$ cat config.mk
export PLATFORM = asap7
export DESIGN_NAME = sync_pattern_gen
export DESIGN_NICKNAME = d
export VERILOG_FILES = /design/src/rtl/sync_pattern_gen_pkg.sv /design/src/rtl/sync_pattern_gen_lfsr.sv /design/src/rtl/sync_pattern_gen.sv
export SDC_FILE = /design/constraint.sdc
export NUM_CORES = 1
export LEC_CHECK = 0
export BUFFER_PORTS_ARGS = -buffer_cell BUFx3_ASAP7_75t_R
export CORE_UTILIZATION = 53
export CORNER = BC
export DETAILED_ROUTE_END_ITERATION = 7
export PLACE_DENSITY = 0.82
export RECOVER_POWER = 25
export SETUP_SLACK_MARGIN = 5.0
export SYNTH_ARGS = -nofsm -noshare
export SYNTH_HDL_FRONTEND = slang
export SYNTH_SLANG_ARGS = --single-unit
$ cat constraint.sdc
# times in ps, capacitances in fF
create_clock -name HFCLKOUT -period 281 [get_ports HFCLKOUT]
set_input_delay 28.1 -clock HFCLKOUT [delete_from_list [all_inputs] [get_ports HFCLKOUT]]
set_output_delay 28.1 -clock HFCLKOUT [all_outputs]
set_load 1 [all_outputs]
$ cat src/rtl/sync_pattern_gen_pkg.sv
`timescale 1ns/1ps
`default_nettype none
// ============================================================================
// Module   : sync_pattern_gen_pkg
// Purpose  : Shared definitions for the sync/pattern generator: FSM state
//            encoding, pattern-select codes, 720p60 default timing and the
//            PRBS7 seed.
// Ports    : none (package)
// Revision : 1.0 - initial release
// ============================================================================
package sync_pattern_gen_pkg;

    // FSM state encoding
    typedef enum logic [0:0] {
        ST_IDLE = 1'b0,
        ST_RUN  = 1'b1
    } state_e;

    // Pattern-select codes
    localparam logic [1:0] PAT_BARS    = 2'd0;
    localparam logic [1:0] PAT_RAMP    = 2'd1;
    localparam logic [1:0] PAT_CHECKER = 2'd2;
    localparam logic [1:0] PAT_PRBS    = 2'd3;

    // 720p60 default timing (clocks per line / lines per frame)
    localparam int DEF_H_ACTIVE = 1280;
    localparam int DEF_H_FP     = 110;
    localparam int DEF_H_SYNC   = 40;
    localparam int DEF_H_BP     = 220;
    localparam int DEF_V_ACTIVE = 720;
    localparam int DEF_V_FP     = 5;
    localparam int DEF_V_SYNC   = 5;
    localparam int DEF_V_BP     = 20;

    // PRBS7 frame-start seed
    localparam logic [6:0] PRBS_SEED = 7'h7F;

    // Counter width for a given total; at least 8 bits so the ramp byte and
    // the checkerboard bit select are always in range.
    function automatic int cnt_width(input int total);
        int w;
        w = $clog2(total);
        cnt_width = (w < 8) ? 8 : w;
    endfunction

endpackage
`default_nettype wire

$ cat src/rtl/sync_pattern_gen_lfsr.sv
`timescale 1ns/1ps
`default_nettype none
// ============================================================================
// Module   : sync_pattern_gen_lfsr
// Purpose  : PRBS7 generator (x^7 + x^6 + 1). Reloads the seed whenever
//            load_i is high and advances once for every step_i cycle.
//            value_o is the value to present for the current pixel.
// Ports    : rst_n    - synchronous active-low reset
//            HFCLKOUT - clock
//            load_i   - frame start: present the seed this cycle
//            step_i   - active pixel: advance after this cycle
//            value_o  - current 7-bit LFSR value
// Revision : 1.0 - initial release
// ============================================================================
module sync_pattern_gen_lfsr
    import sync_pattern_gen_pkg::*;
(
    input  logic       rst_n,
    input  logic       HFCLKOUT,
    input  logic       load_i,
    input  logic       step_i,
    output logic [6:0] value_o
);

    logic [6:0] lfsr_q;
    logic [6:0] lfsr_d;

    always_comb begin
        // The seed must appear on the very first pixel, so the load bypasses
        // the register rather than waiting a cycle.
        value_o = load_i ? PRBS_SEED : lfsr_q;
        lfsr_d  = step_i ? {value_o[5:0], value_o[6] ^ value_o[5]} : value_o;
    end

    always_ff @(posedge HFCLKOUT) begin
        if (!rst_n) begin
            lfsr_q <= PRBS_SEED;
        end else begin
            lfsr_q <= lfsr_d;
        end
    end

endmodule
`default_nettype wire

$ cat src/rtl/sync_pattern_gen.sv
`timescale 1ns/1ps
`default_nettype none
// ============================================================================
// Module   : sync_pattern_gen
// Purpose  : Video timing generator (default 720p60) with test patterns:
//            colour bars, ramp, checkerboard and optional PRBS7.
//            Build option: define SYNC_PATTERN_GEN_PRBS_EN to include the
//            PRBS7 pattern (code 3); otherwise code 3 outputs 0x00.
// Ports    : rst_n         - synchronous active-low reset
//            HFCLKOUT      - pixel clock
//            en_i          - request pattern output
//            pattern_sel_i - pattern select, sampled at frame start
//            hsync_o       - horizontal sync (active level SYNC_POL)
//            vsync_o       - vertical sync (active level SYNC_POL)
//            de_o          - data enable
//            data_o        - pixel byte, 0x00 outside active video
//            frame_start_o - pulse with the first active pixel of a frame
//            frame_cnt_o   - completed frame count (wraps)
// Revision : 1.0 - initial release
// ============================================================================
module sync_pattern_gen
    import sync_pattern_gen_pkg::*;
#(
    parameter int   H_ACTIVE = DEF_H_ACTIVE,
    parameter int   H_FP     = DEF_H_FP,
    parameter int   H_SYNC   = DEF_H_SYNC,
    parameter int   H_BP     = DEF_H_BP,
    parameter int   V_ACTIVE = DEF_V_ACTIVE,
    parameter int   V_FP     = DEF_V_FP,
    parameter int   V_SYNC   = DEF_V_SYNC,
    parameter int   V_BP     = DEF_V_BP,
    parameter logic SYNC_POL = 1'b1
) (
    input  logic        rst_n,
    input  logic        HFCLKOUT,
    input  logic        en_i,
    input  logic [1:0]  pattern_sel_i,
    output logic        hsync_o,
    output logic        vsync_o,
    output logic        de_o,
    output logic [7:0]  data_o,
    output logic        frame_start_o,
    output logic [15:0] frame_cnt_o
);

    localparam int H_TOTAL  = H_ACTIVE + H_FP + H_SYNC + H_BP;
    localparam int V_TOTAL  = V_ACTIVE + V_FP + V_SYNC + V_BP;
    localparam int HCW      = cnt_width(H_TOTAL);
    localparam int VCW      = cnt_width(V_TOTAL);
    localparam int HS_START = H_ACTIVE + H_FP;
    localparam int HS_END   = HS_START + H_SYNC;
    localparam int VS_START = V_ACTIVE + V_FP;
    localparam int VS_END   = VS_START + V_SYNC;
    localparam int BAR_W    = (H_ACTIVE / 8 > 0) ? (H_ACTIVE / 8) : 1;

    state_e          state_q,       state_d;
    logic [HCW-1:0]  hcnt_q,        hcnt_d;
    logic [VCW-1:0]  vcnt_q,        vcnt_d;
    logic [1:0]      pat_q,         pat_d;
    logic            hsync_q,       hsync_d;
    logic            vsync_q,       vsync_d;
    logic            de_q,          de_d;
    logic [7:0]      data_q,        data_d;
    logic            frame_start_q, frame_start_d;
    logic [15:0]     frame_cnt_q,   frame_cnt_d;

    logic            running;
    logic            at_origin;
    logic            h_last;
    logic            v_last;
    logic            pix_act;
    logic [1:0]      pat_cur;
    logic [HCW-1:0]  bar_idx;
    logic [2:0]      bar_val;
    logic [7:0]      pix_data;

    // ------------------------------------------------------------------
    // Counter-state decode
    // ------------------------------------------------------------------
    always_comb begin
        running   = (state_q == ST_RUN);
        at_origin = (hcnt_q == '0) && (vcnt_q == '0);
        h_last    = (hcnt_q == HCW'(H_TOTAL - 1));
        v_last    = (vcnt_q == VCW'(V_TOTAL - 1));
        pix_act   = running && (hcnt_q < HCW'(H_ACTIVE)) && (vcnt_q < VCW'(V_ACTIVE));
        // The select is taken at the frame origin and used for that same
        // first pixel, so it bypasses the holding register there.
        pat_cur   = at_origin ? pattern_sel_i : pat_q;
    end

`ifdef SYNC_PATTERN_GEN_PRBS_EN
    logic [6:0] lfsr_val;

    sync_pattern_gen_lfsr u_lfsr (
        .rst_n    (rst_n),
        .HFCLKOUT (HFCLKOUT),
        .load_i   (at_origin),
        .step_i   (pix_act),
        .value_o  (lfsr_val)
    );
`endif

    // ------------------------------------------------------------------
    // Pixel data
    // ------------------------------------------------------------------
    always_comb begin
        bar_idx = hcnt_q / HCW'(BAR_W);
        // Clamp so a width not divisible by 8 still ends on the last bar.
        bar_val = (bar_idx > HCW'(7)) ? 3'd7 : bar_idx[2:0];

        case (pat_cur)
            PAT_BARS:    pix_data = {bar_val, 5'b0_0000};
            PAT_RAMP:    pix_data = hcnt_q[7:0];
            PAT_CHECKER: pix_data = (hcnt_q[4] ^ vcnt_q[4]) ? 8'hFF : 8'h00;
            default: begin
`ifdef SYNC_PATTERN_GEN_PRBS_EN
                pix_data = {1'b0, lfsr_val};
`else
                pix_data = 8'h00;
`endif
            end
        endcase
    end

    // ------------------------------------------------------------------
    // Next-state and registered-output logic
    // ------------------------------------------------------------------
    always_comb begin
        state_d = state_q;
        hcnt_d  = hcnt_q;
        vcnt_d  = vcnt_q;

        case (state_q)
            ST_IDLE: begin
                hcnt_d = '0;
                vcnt_d = '0;
                if (en_i) begin
                    state_d = ST_RUN;
                end
            end
            ST_RUN: begin
                if (h_last) begin
                    hcnt_d = '0;
                    if (v_last) begin
                        vcnt_d = '0;
                        // Leave only at the frame wrap so frames always complete.
                        if (!en_i) begin
                            state_d = ST_IDLE;
                        end
                    end else begin
                        vcnt_d = vcnt_q + 1'b1;
                    end
                end else begin
                    hcnt_d = hcnt_q + 1'b1;
                end
            end
            default: state_d = ST_IDLE;
        endcase

        pat_d   = pat_cur;
        de_d    = pix_act;
        data_d  = pix_act ? pix_data : 8'h00;
        hsync_d = (running && (hcnt_q >= HCW'(HS_START)) && (hcnt_q < HCW'(HS_END)))
                  ? SYNC_POL : ~SYNC_POL;
        // vcnt only moves on the hcnt wrap, so vsync edges track hcnt == 0.
        vsync_d = (running && (vcnt_q >= VCW'(VS_START)) && (vcnt_q < VCW'(VS_END)))
                  ? SYNC_POL : ~SYNC_POL;
        frame_start_d = running && at_origin;
        frame_cnt_d   = frame_cnt_q;
        if (pix_act && (hcnt_q == HCW'(H_ACTIVE - 1)) && (vcnt_q == VCW'(V_ACTIVE - 1))) begin
            frame_cnt_d = frame_cnt_q + 16'd1;
        end
    end

    always_ff @(posedge HFCLKOUT) begin
        if (!rst_n) begin
            state_q       <= ST_IDLE;
            hcnt_q        <= '0;
            vcnt_q        <= '0;
            pat_q         <= PAT_BARS;
            hsync_q       <= ~SYNC_POL;
            vsync_q       <= ~SYNC_POL;
            de_q          <= 1'b0;
            data_q        <= 8'h00;
            frame_start_q <= 1'b0;
            frame_cnt_q   <= 16'd0;
        end else begin
            state_q       <= state_d;
            hcnt_q        <= hcnt_d;
            vcnt_q        <= vcnt_d;
            pat_q         <= pat_d;
            hsync_q       <= hsync_d;
            vsync_q       <= vsync_d;
            de_q          <= de_d;
            data_q        <= data_d;
            frame_start_q <= frame_start_d;
            frame_cnt_q   <= frame_cnt_d;
        end
    end

    assign hsync_o       = hsync_q;
    assign vsync_o       = vsync_q;
    assign de_o          = de_q;
    assign data_o        = data_q;
    assign frame_start_o = frame_start_q;
    assign frame_cnt_o   = frame_cnt_q;

endmodule
`default_nettype wire

==> results of run 1 <==
registers in the layout, summed over array words and instances (netlist names):
name           flops
data_o             8
de_o               1
frame_cnt_o       16
frame_start_o      1
hcnt_q            11
hsync_o            1
pat_q              2
running            1
vcnt_q            10
vsync_o            1
Yosys cell counts, types with 2 or more instances:
library cell,count,area share
OA211x2,2,0.0059
NAND2x1,19,0.042
OAI21x1,11,0.033
AND2x2,21,0.047
AO32x1,2,0.0059
XNOR2x1,3,0.013
AO221x1,4,0.015
OR5x1,12,0.036
OR4x1,10,0.026
OR3x1,24,0.053
OR2x2,3,0.0067
NOR2x1,11,0.025
XNOR2x2,10,0.041
AOI21x1,7,0.021
AND5x1,4,0.012
DFFHQNx1,52,0.39
AND3x1,24,0.053
OA21x2,11,0.029
BUFx6f,3,0.011
AND4x1,5,0.013
BUFx2,16,0.030
AO21x1,7,0.016
INVx1,45,0.050
XOR2x2,2,0.0082
metal layers:
layer  vias up  routed length, um
M6           0                  0
M1        1143                  -
M3         137                353
M2        1518                253
M7           -                  0
M4          26                 60
M5           0                 22
final cells by class:
cell class / count / share of cell area
Tap cell: 62 / 0.0406
Clock inverter: 3 / 0.00753
Clock buffer: 5 / 0.00818
Inverter: 45 / 0.0442
Multi-Input combinational cell: 196 / 0.456
Sequential cell: 52 / 0.340
Timing Repair Buffer: 56 / 0.103
cells by family (layout without fill, tap and decap cells):
kind of cell / after synthesis / in the layout
flip-flops: 52 / 52
adder cells (fa/ha/maj): 1 / 1
AO/OA/AOI/OAI: 45 / 45
buffers and inverters: 66 / 109
XOR/XNOR: 15 / 15
AND/OR/NAND/NOR: 135 / 135
where the power goes:
part | leakage [nW] | total, mW | switching [mW] | internal, mW
combinational | 21.1 | 0.0301 | 0.0180 | 0.0120
clock | 0.495 | 0.137 | 0.101 | 0.0358
sequential | 8.55 | 0.283 | 0.00176 | 0.281
total | 30.1 | 0.450 | 0.121 | 0.329
worst reg2reg max path: stages (launching register included):
cell and delay, ps:
DFFHQNx1 43, OR5x1 37, OR4x1 31, OR5x1 51, OR5x1 48, XNOR2x2 24
AND2x2 14
worst paths after layout:
kind / from / endpoint / depth (start not counted)
setup / recovery: hcnt_q[2]$_SDFF_PP0_ / frame_cnt_o[9]$_SDFFE_PN0P_ / 6
hold / removal: en_i / running$_SDFF_PN0_ / 3
setup reg to reg: hcnt_q[2]$_SDFF_PP0_ / frame_cnt_o[9]$_SDFFE_PN0P_ / 6
hold reg to reg: frame_cnt_o[14]$_SDFFE_PN0P_ / frame_cnt_o[14]$_SDFFE_PN0P_ / 2
==> summary.md, run 1 <==
| Metric | Value |
|---|---|
| Multi-input gate area | `20.3 um^2` |
| Largest family of logic cells by synthesized area | `simple AND/OR/NAND/NOR gates` |
| Setup crit start kind | `flip-flop` |
| Main flop type after synthesis | `DFFHQNx1` |
| Pre-CTS setup slack | `29.7 ps` |
| P_leak | `30.1 nW` |
| Vias in the first global route | `2607` |
| R2R setup slack | `27 ps` |
| Post-synthesis sequential area ratio | `0.386` |
| Register Area | `15.2 um^2` |
| Commonest non-fill, non-tap cell in the layout | `DFFHQNx1` |
| Clk sinks | `52` |
| Status | `complete, no violations` |
| Initial DRC count | `73` |
| Post-synthesis compound-gate area fraction | `0.130` |
| Post-Route Setup TNS | `0 ps` |
| # Post-CTS Setup Buffers | `0` |
| CTS Buf Count | `5` |
| Slew headroom | `0.797` |
| Layout Cells excl Fill | `419` |
| Mapped cell area | `39.2 um^2` |
| Fin util | `0.624` |
| Syn_area_per_cell | `0.125 um^2` |
| Chip height | `10.6 um` |
| Fmax | `3.94 GHz` |
| Width of the die | `10.6 um` |
| # IOs | `33` |
| Initial core utilization | `0.550` |
| # port buffers | `32` |
| Worst vdd ir | `0.00316 V` |
| Post-synthesis instance total | `314` |
| Area grow syn2layout | `13.5%` |
| Layout Nets | `361` |
| Pwr Total | `0.450 mW` |
| Final hold vios | `0` |
| Final hold slack | `4.50 ps` |
| Final setup margin | `27.0 ps` |
| M4 Use GR | `0.0196` |
| Simple-gate area share of the yosys netlist | `0.322` |
| Placed Area | `44.1 um^2` |
| Crit path largest cell delay | `51 ps` |
| Post-route DRC | `0` |
| DRT antenna net count | `0` |
| XOR/XNOR Fraction of Synth Area | `0.0624` |
| Routed vias | `2824` |
| Cts hold-fix bufs | `1` |
| Clock buffer depth | `2` |
| Final max-slew violation count | `0` |
| Slowest CP cell | `OR5x1` |
| CP Data Arrival Time | `291 ps` |
| CTS Root Cell | `BUFx2` |
| CP delay by family, top | `simple AND/OR/NAND/NOR gates` |
| CP Cell Sequence | `OR5x1, OR4x1, OR5x1, OR5x1, XNOR2x2, AND2x2` |
| Inserted Diodes | `0` |
| Pre-antenna DRT Iters | `3` |
| Number of setup violations in the final report | `0` |
| Final instance area | `44.6 um^2` |
| Most Crowded Layer GR | `M2` |
| Fraction of layout cells with a size suffix above 1 | `0.325` |
| Data required, critical path | `318 ps` |
| Asr flop ratio synth | `0` |
| Core Area | `71.4 um^2` |
| Critical path type | `reg -> reg` |
| Reg clk slew, reported paths | `38 ps` |
| Gr usage total | `0.0776` |
| Synth Register Bits | `52` |
| Placed insts | `410` |
| CTS tree | `done` |
| Post-cts sizing count | `0` |
| CP most frequent cell | `OR5x1` |
| Die ar. | `112 um^2` |
| Synth warn | `1` |
| WL per Instance | `1.64 um` |
| M2 Use GR | `0.169` |
| H-tree Lvls | `2` |
| Cell Rows | `31` |
| GRT M3 Usage | `0.161` |
| First-pass GRT wire length | `1140 um` |
| GP Congestion | `0.558` |
| RSZ-0062 raised after global routing | `no` |
| Worst-Margin Slew | `64.9 ps` |
| DR vias/cell | `6.74` |
| Hold Crit Class | `in -> reg` |
| Worst-Skew Late Latency | `45 ps` |
| Fin crit period | `254 ps` |
| Commonest non-fill, non-tap cells in the layout | `52 x DFFHQNx1, 45 x INVx1, 36 x BUFx3` |
| Total grt overflow | `0` |
| Crit share post-route | `0.904` |
| Bufs and invs on worst path | `0` |
| Max Cap Viol | `0` |
| Adder-Cell Fraction of Synth Area | `0.00334` |
| Dpl hpwl | `541 um` |
| Power density cells | `10100 nW/um^2` |
| Largest net degree at the start of global routing | `23` |
| Post-synth cell types | `30` |
| FILL cells | `395` |
| Routed wire length | `689 um` |
| Syn_nets | `319` |
| Setup crit end kind | `flip-flop` |
| Max Clock Skew | `5.42 ps` |
| Crit-path max FO | `9` |
No activity file was read; power rests on OpenSTA's default activity.
==> run 2: changes to the inputs <==
--- a/config.mk
+++ b/config.mk
@@ -6,6 +6,7 @@
 export NUM_CORES = 1
 export LEC_CHECK = 0
 export BUFFER_PORTS_ARGS = -buffer_cell BUFx3_ASAP7_75t_R
+export CORE_MARGIN = 2
 export CORE_UTILIZATION = 53
 export CORNER = BC
 export DETAILED_ROUTE_END_ITERATION = 7
==> summary.md, run 2 (same netlist as run 1, synthesis figures left out) <==
| Metric | Value |
|---|---|
| Status | `complete, no violations` |
| Fraction of layout cells with a size suffix above 1 | `0.315 (-0.00959)` |
| Routed wire length | `689 um (unchanged)` |
| Worst vdd ir | `0.00310 V (-1.7%)` |
| Setup crit end kind | `flip-flop` |
| Power density cells | `10100 nW/um^2 (about the same)` |
| Final hold vios | `0 (unchanged)` |
| Width of the die | `12.6 um (+19%)` |
| Initial DRC count | `104 (+42%)` |
| Layout Nets | `356 (-1.4%)` |
| Number of setup violations in the final report | `0 (unchanged)` |
| Pre-CTS setup slack | `35.1 ps (+5.44 ps)` |
| DRT antenna net count | `0 (unchanged)` |
| # Post-CTS Setup Buffers | `0 (unchanged)` |
| Pre-antenna DRT Iters | `4 (+1)` |
| Post-route DRC | `0 (unchanged)` |
| Clock buffer depth | `2 (unchanged)` |
| Fin crit period | `248 ps (-6.14 ps)` |
| Share of power burned in registers | `0.636 (+0.008)` |
| Area grow syn2layout | `12.3%` |
| CTS tree | `done` |
| Initial core utilization | `0.550 (unchanged)` |
| Commonest non-fill, non-tap cell in the layout | `DFFHQNx1` |
| P_int | `0.327 mW (-0.63%)` |
| Chip height | `12.6 um (+19%)` |
| Critical path type | `reg -> reg` |
| Register Area | `15.2 um^2 (unchanged)` |
| Final max-slew violation count | `0 (unchanged)` |
| Reg clk slew, reported paths | `37 ps (about the same)` |
| Cell Rows | `31 (unchanged)` |
| First-pass GRT wire length | `1150 um (+1.2%)` |
| Crit share post-route | `0.882 (-0.0219)` |
| Max Clock Skew | `4.87 ps (-0.546 ps)` |
| Gr usage total | `0.0523 (-0.0253)` |
| Slew headroom | `0.799 (+0.00192)` |
| DR vias/cell | `6.71 (-0.40%)` |
| WL per Instance | `1.66 um (+1.2%)` |
| Sw Pwr | `0.118 mW (-2.6%)` |
| Final setup margin | `33.1 ps (+6.14 ps)` |
| Cts hold-fix bufs | `1 (unchanged)` |
| Dpl hpwl | `531 um (-2.0%)` |
| Total grt overflow | `0 (unchanged)` |
| CTS Buf Count | `5 (unchanged)` |
| Inserted Diodes | `0 (unchanged)` |
| Post-cts sizing count | `0 (unchanged)` |
| Fmax | `4.03 GHz (+2.5%)` |
| Worst-Skew Late Latency | `44 ps (about the same)` |
| Combinational share of power | `0.067 (about the same)` |
| Hold Crit Class | `in -> reg` |
| R2R setup slack | `33 ps (+6 ps)` |
| P_leak | `29.3 nW (-2.8%)` |
| Data required, critical path | `317 ps (about the same)` |
| # IOs | `33 (unchanged)` |
| Largest register FFs | `16 (unchanged)` |
| FILL cells | `377 (-4.6%)` |
| Die ar. | `159 um^2 (+41%)` |
| H-tree Lvls | `2 (unchanged)` |
| Commonest non-fill, non-tap cells in the layout | `52 x DFFHQNx1, 45 x INVx1, 31 x BUFx3` |
| Crit-path max FO | `7 (-2)` |
| Worst-Margin Slew | `64.3 ps (-0.615 ps)` |
| Clock group share of total power | `0.297 (-0.008)` |
| Core Area | `71.4 um^2 (unchanged)` |
| Sw frac | `0.265 (-0.00387)` |
| Multi-input gate area | `20.3 um^2 (unchanged)` |
| CP Data Arrival Time | `284 ps (-7 ps)` |
| GP Congestion | `0.554 (-0.75%)` |
| Vias in the first global route | `2549 (-2.2%)` |
| Max Cap Viol | `0 (unchanged)` |
| Post-Route Setup TNS | `0 ps (unchanged)` |
| Setup crit start kind | `flip-flop` |
| CTS Root Cell | `BUFx2` |
| # port buffers | `32 (unchanged)` |
| Routed vias | `2779 (-1.6%)` |
| RSZ-0062 raised after global routing | `no` |
| Clk sinks | `52 (unchanged)` |
| Largest net degree at the start of global routing | `23 (unchanged)` |
[run 2: changes by cell type in the layout (fill, tap and decap cells not counted)]
cell,before,now
INVx6,2,0
INVx5,1,2
INVx3,0,1
BUFx3,36,31
[run 2: cell type report]
class                      count  area share
sequential                    52       0.344
clock buffer                   5     0.00827
clock inverter                 3     0.00629
timing repair buffer          51      0.0946
multi-input combinational    196       0.461
inverter                      45      0.0447
tap                           62      0.0410
[run 2: critical path, stage by stage (launching register included)]
cell,delay (ps)
DFFHQNx1,44
BUFx3,20
AND5x1,30
AND5x1,37
NOR2x1,19
OR4x1,44
XOR2x2,31
AND2x2,14
[run 2: metrics by stage]
stage,power (mW),cells,area (um^2),hold WS (ps),utilization
after detailed placement,0.323,405,43.6,42.9,0.611
after global routing,0.456,414,44.1,3.05,0.617
after floorplan,0.317,314,39.2,31.1,-
final,0.445,414,44.1,5.52,0.617
after CTS,0.447,414,44.3,4.34,0.621
after global placement,0.323,405,43.6,42.3,0.611
[run 2: path summary, 6_finish.rpt]
| kind | startpoint | to | depth (start not counted) |
|---|---|---|---|
| worst min register to register | frame_cnt_o[14]$_SDFFE_PN0P_ | frame_cnt_o[14]$_SDFFE_PN0P_ | 2 |
| worst max register to register | hcnt_q[3]$_SDFF_PP0_ | vcnt_q[6]$_SDFFE_PN0P_ | 7 |
| worst min-delay path | en_i | running$_SDFF_PN0_ | 3 |
| worst max-delay path | hcnt_q[3]$_SDFF_PP0_ | vcnt_q[6]$_SDFFE_PN0P_ | 7 |
[run 2: power by group through the flow]
| stage | logic [mW] | registers, mW | clock network, mW |
|---|---|---|---|
| final | 0.0299 | 0.283 | 0.132 |
| after global routing | 0.0312 | 0.283 | 0.141 |
| after CTS | 0.0302 | 0.283 | 0.134 |
| after detailed placement | 0.0298 | 0.293 | 0 |
| after global placement | 0.0297 | 0.293 | 0 |
| after floorplan | 0.0245 | 0.293 | 0 |
[run 2: metal layers]
metal / part of all wire / vias up / wire, um / track usage
M7: 0 / - / 0 / 0
M3: 0.49 / 157 / 339 / 0.106
M4: 0.078 / 23 / 54 / 0.0164
M6: 0 / 0 / 0 / 0
M2: 0.41 / 1467 / 283 / 0.119
M1: - / 1132 / - / -
M5: 0.017 / 0 / 12 / 0.0106
==> run 3: changes to the inputs <==
--- a/config.mk
+++ b/config.mk
@@ -7,12 +7,14 @@
 export LEC_CHECK = 0
 export BUFFER_PORTS_ARGS = -buffer_cell BUFx3_ASAP7_75t_R
 export CORE_MARGIN = 2
-export CORE_UTILIZATION = 53
+export CORE_UTILIZATION = 30
 export CORNER = BC
 export DETAILED_ROUTE_END_ITERATION = 7
-export PLACE_DENSITY = 0.82
+export PLACE_DENSITY = 0.54
 export RECOVER_POWER = 25
 export SETUP_SLACK_MARGIN = 5.0
 export SYNTH_ARGS = -nofsm -noshare
 export SYNTH_HDL_FRONTEND = slang
+export SYNTH_HIERARCHICAL = 1
+export SYNTH_MINIMUM_KEEP_SIZE = 0
 export SYNTH_SLANG_ARGS = --single-unit
==> summary.md, run 3 <==
| Metric | Value |
|---|---|
| Main flop type after synthesis | `DFFHQNx1` |
| Dominant cell type by area after synthesis | `DFFHQNx1` |
| Final hold slack | `5.06 ps (-0.463 ps)` |
| Hold EP | `running$_SDFF_PN0_` |
| Initial core utilization | `0.313 (-0.237)` |
| CTS Buf Count | `5 (unchanged)` |
| Total grt overflow | `0 (unchanged)` |
| Max Cap Viol | `0 (unchanged)` |
| Dpl hpwl | `583 um (+9.7%)` |
| First-pass GRT wire length | `1220 um (+5.9%)` |
| Worst-Margin Slew | `64.8 ps (+0.469 ps)` |
| RSZ-0062 raised after global routing | `no` |
| Cell Rows | `41 (+32%)` |
| Clk sinks | `52 (unchanged)` |
| Ranking of synthesized cells by area | `DFFHQNx1 39%, AND3x1 5.3%, OR3x1 5.3%, INVx1 5.0%, AND2x2 4.7%` |
| Setup crit end kind | `flip-flop` |
| Largest net degree at the start of global routing | `23 (unchanged)` |
| # port buffers | `32 (unchanged)` |
| Commonest non-fill, non-tap cell in the layout | `DFFHQNx1` |
| Syn_area_per_cell | `0.125 um^2 (unchanged)` |
| CTS tree | `done` |
| WL per Instance | `1.69 um (+1.6%)` |
| Critical path type | `reg -> reg` |
| Post-cts sizing count | `0 (unchanged)` |
| Reg2Reg Depth | `7 (unchanged)` |
| Final max-slew violation count | `0 (unchanged)` |
| # IOs | `33 (unchanged)` |
| Inserted Diodes | `0 (unchanged)` |
| Slew headroom | `0.798 (-0.00147)` |
| Hold_sp | `en_i` |
| Layout Cells excl Fill | `439 (+6.0%)` |
| Routed wire length | `742 um (+7.7%)` |
| H-tree Lvls | `2 (unchanged)` |
| Max Clock Skew | `3.06 ps (-1.81 ps)` |
| Hold Crit Class | `in -> reg` |
| Crit share post-route | `0.878 (-0.00391)` |
| Synth Register Bits | `52 (unchanged)` |
| FILL cells | `632 (+68%)` |
| Data required, critical path | `318 ps (about the same)` |
| Post-synthesis sequential area ratio | `0.386 (unchanged)` |
| Sw frac | `0.216 (-0.0490)` |
| GP Congestion | `0.536 (-3.2%)` |
| Asr flop ratio synth | `0 (unchanged)` |
| Placed insts | `430 (+6.2%)` |
| Register Area | `15.2 um^2 (unchanged)` |
| Status | `complete, no violations` |
| R2R setup slack | `34 ps (about the same)` |
| Clock buffer depth | `2 (unchanged)` |
| CP Data Arrival Time | `284 ps (about the same)` |
| Post-Route Setup TNS | `0 ps (unchanged)` |
| Pre-CTS setup slack | `31.1 ps (-3.96 ps)` |
| Synth warn | `32 (+31)` |
| Pre-antenna DRT Iters | `4 (unchanged)` |
| CTS Root Cell | `BUFx4` |
| Share of power burned in registers | `0.559 (-0.077)` |
| Fmax | `4.05 GHz (+0.45%)` |
| Syn_nets | `319 (unchanged)` |
| Reg clk slew, reported paths | `22 ps (-15 ps)` |
| Worst-Skew Late Latency | `44 ps (about the same)` |
| Core Area | `126 um^2 (+76%)` |
| Leading post-synthesis cells by instance count | `52 x DFFHQNx1, 45 x INVx1, 24 x AND3x1, 24 x OR3x1, 21 x AND2x2` |
| Routed vias | `2765 (-0.50%)` |
| Combinational share of power | `0.059 (-0.008)` |
| Fin crit period | `247 ps (-1.10 ps)` |
| Vias in the first global route | `2518 (-1.2%)` |
| Worst R2R Start | `hcnt_q[3]$_SDFF_PP0_` |
| Mapped cell area | `39.2 um^2 (unchanged)` |
| Width of the die | `15.4 um (+22%)` |
| Setup crit start kind | `flip-flop` |
| Post-synth cell types | `30 (unchanged)` |
| Most numerous cell in the Yosys netlist | `DFFHQNx1` |
| Commonest non-fill, non-tap cells in the layout | `52 x DFFHQNx1, 45 x INVx1, 36 x BUFx3` |
| Clock group share of total power | `0.382 (+0.085)` |
| Number of setup violations in the final report | `0 (unchanged)` |
| Fraction of layout cells with a size suffix above 1 | `0.325 (+0.00959)` |
| Layout Nets | `361 (+1.4%)` |
| Post-route DRC | `0 (unchanged)` |
| DR vias/cell | `6.30 (-6.2%)` |
| Multi-input gate area | `20.3 um^2 (unchanged)` |
| Final setup margin | `34.2 ps (+1.10 ps)` |
| Die ar. | `238 um^2 (+50%)` |
| Gr usage total | `0.0376 (-0.0147)` |
| Crit-path max FO | `9 (+2)` |
| DRT antenna net count | `0 (unchanged)` |
| Sw Pwr | `0.109 mW (-7.5%)` |
| Worst vdd ir | `0.00295 V (-5.0%)` |
| Post-synthesis instance total | `314 (unchanged)` |
| Initial DRC count | `92 (-12%)` |
| Power density cells | `11100 nW/um^2 (+9.7%)` |
| Largest register FFs | `16 (unchanged)` |
| Hold Path Cell Cnt | `3 (unchanged)` |
| Chip height | `15.4 um (+22%)` |
| P_int | `0.395 mW (+21%)` |
| Post-synth top area share | `0.386 (unchanged)` |
| Final hold vios | `0 (unchanged)` |
| Pwr Total | `0.504 mW (+13%)` |
| Area grow syn2layout | `16.1%` |
| P_leak | `30.6 nW (+4.5%)` |
| Worst r2r dst | `frame_cnt_o[5]$_SDFFE_PN0P_` |
## run 3: stage by stage
stage	util	instance area [um^2]
6_report	0.363	45.6
5_1_grt	0.363	45.6
4_1_cts	0.365	45.9
3_5_place_dp	0.356	44.6
3_3_place_gp	0.356	44.6
2_1_floorplan	-	39.2
## run 3: worst max path at each step
stage	start	endpoint
after floorplan	hcnt_q[4]$_SDFF_PP0_	frame_cnt_o[5]$_SDFFE_PN0P_
after global placement	hcnt_q[4]$_SDFF_PP0_	frame_cnt_o[5]$_SDFFE_PN0P_
after detailed placement	hcnt_q[4]$_SDFF_PP0_	frame_cnt_o[5]$_SDFFE_PN0P_
after CTS	hcnt_q[4]$_SDFF_PP0_	frame_cnt_o[5]$_SDFFE_PN0P_
after global routing	hcnt_q[4]$_SDFF_PP0_	frame_cnt_o[5]$_SDFFE_PN0P_
final	hcnt_q[3]$_SDFF_PP0_	frame_cnt_o[5]$_SDFFE_PN0P_
## run 3: cell type report
class	count	area share
clock buffers	8	0.0250
inverters	45	0.0432
multi-input cells	196	0.446
flip-flops and latches	52	0.333
well taps	82	0.0525
repair buffers	56	0.101
## run 3: power groups by stage
stage | Clock [mW] | Combinational [mW] | Sequential [mW]
CTS | 0.196 | 0.0305 | 0.282
global placement | 0 | 0.0302 | 0.293
global route | 0.204 | 0.0317 | 0.282
floorplan | 0 | 0.0245 | 0.293
detailed placement | 0 | 0.0302 | 0.293
finish | 0.193 | 0.0300 | 0.282
## run 3: cell families after synthesis
logic type	count (synthesis)	share of synthesized area
AO/OA/AOI/OAI	45	0.130
XOR/XNOR	15	0.0624
adder cells (fa/ha/maj)	1	0.00334
buffers and inverters	66	0.0962
flip-flops	52	0.386
AND/OR/NAND/NOR	135	0.322
## run 3: worst max-delay path: stages (launching register included)
cell,delay (ps)
DFFHQNx1,40
OR5x1,37
OR4x1,33
OR5x1,41
BUFx3,24
OR5x1,38
XNOR2x1,11
AND2x4,15
## run 3: per-layer routing
metal | share of wire | routed length (um) | global-route usage
M2 | 0.43 | 322 | 0.0886
M3 | 0.49 | 360 | 0.0745
M4 | 0.058 | 43 | 0.00846
M5 | 0.022 | 16 | 0.0101
M6 | 0 | 0 | 0
M7 | 0 | 0 | 0
## run 3: repair_timing
action / in CTS / in global routing
setup buffers: 0 / 0
hold buffers: 1 / 0
hold endpoints to repair: 1 / 0
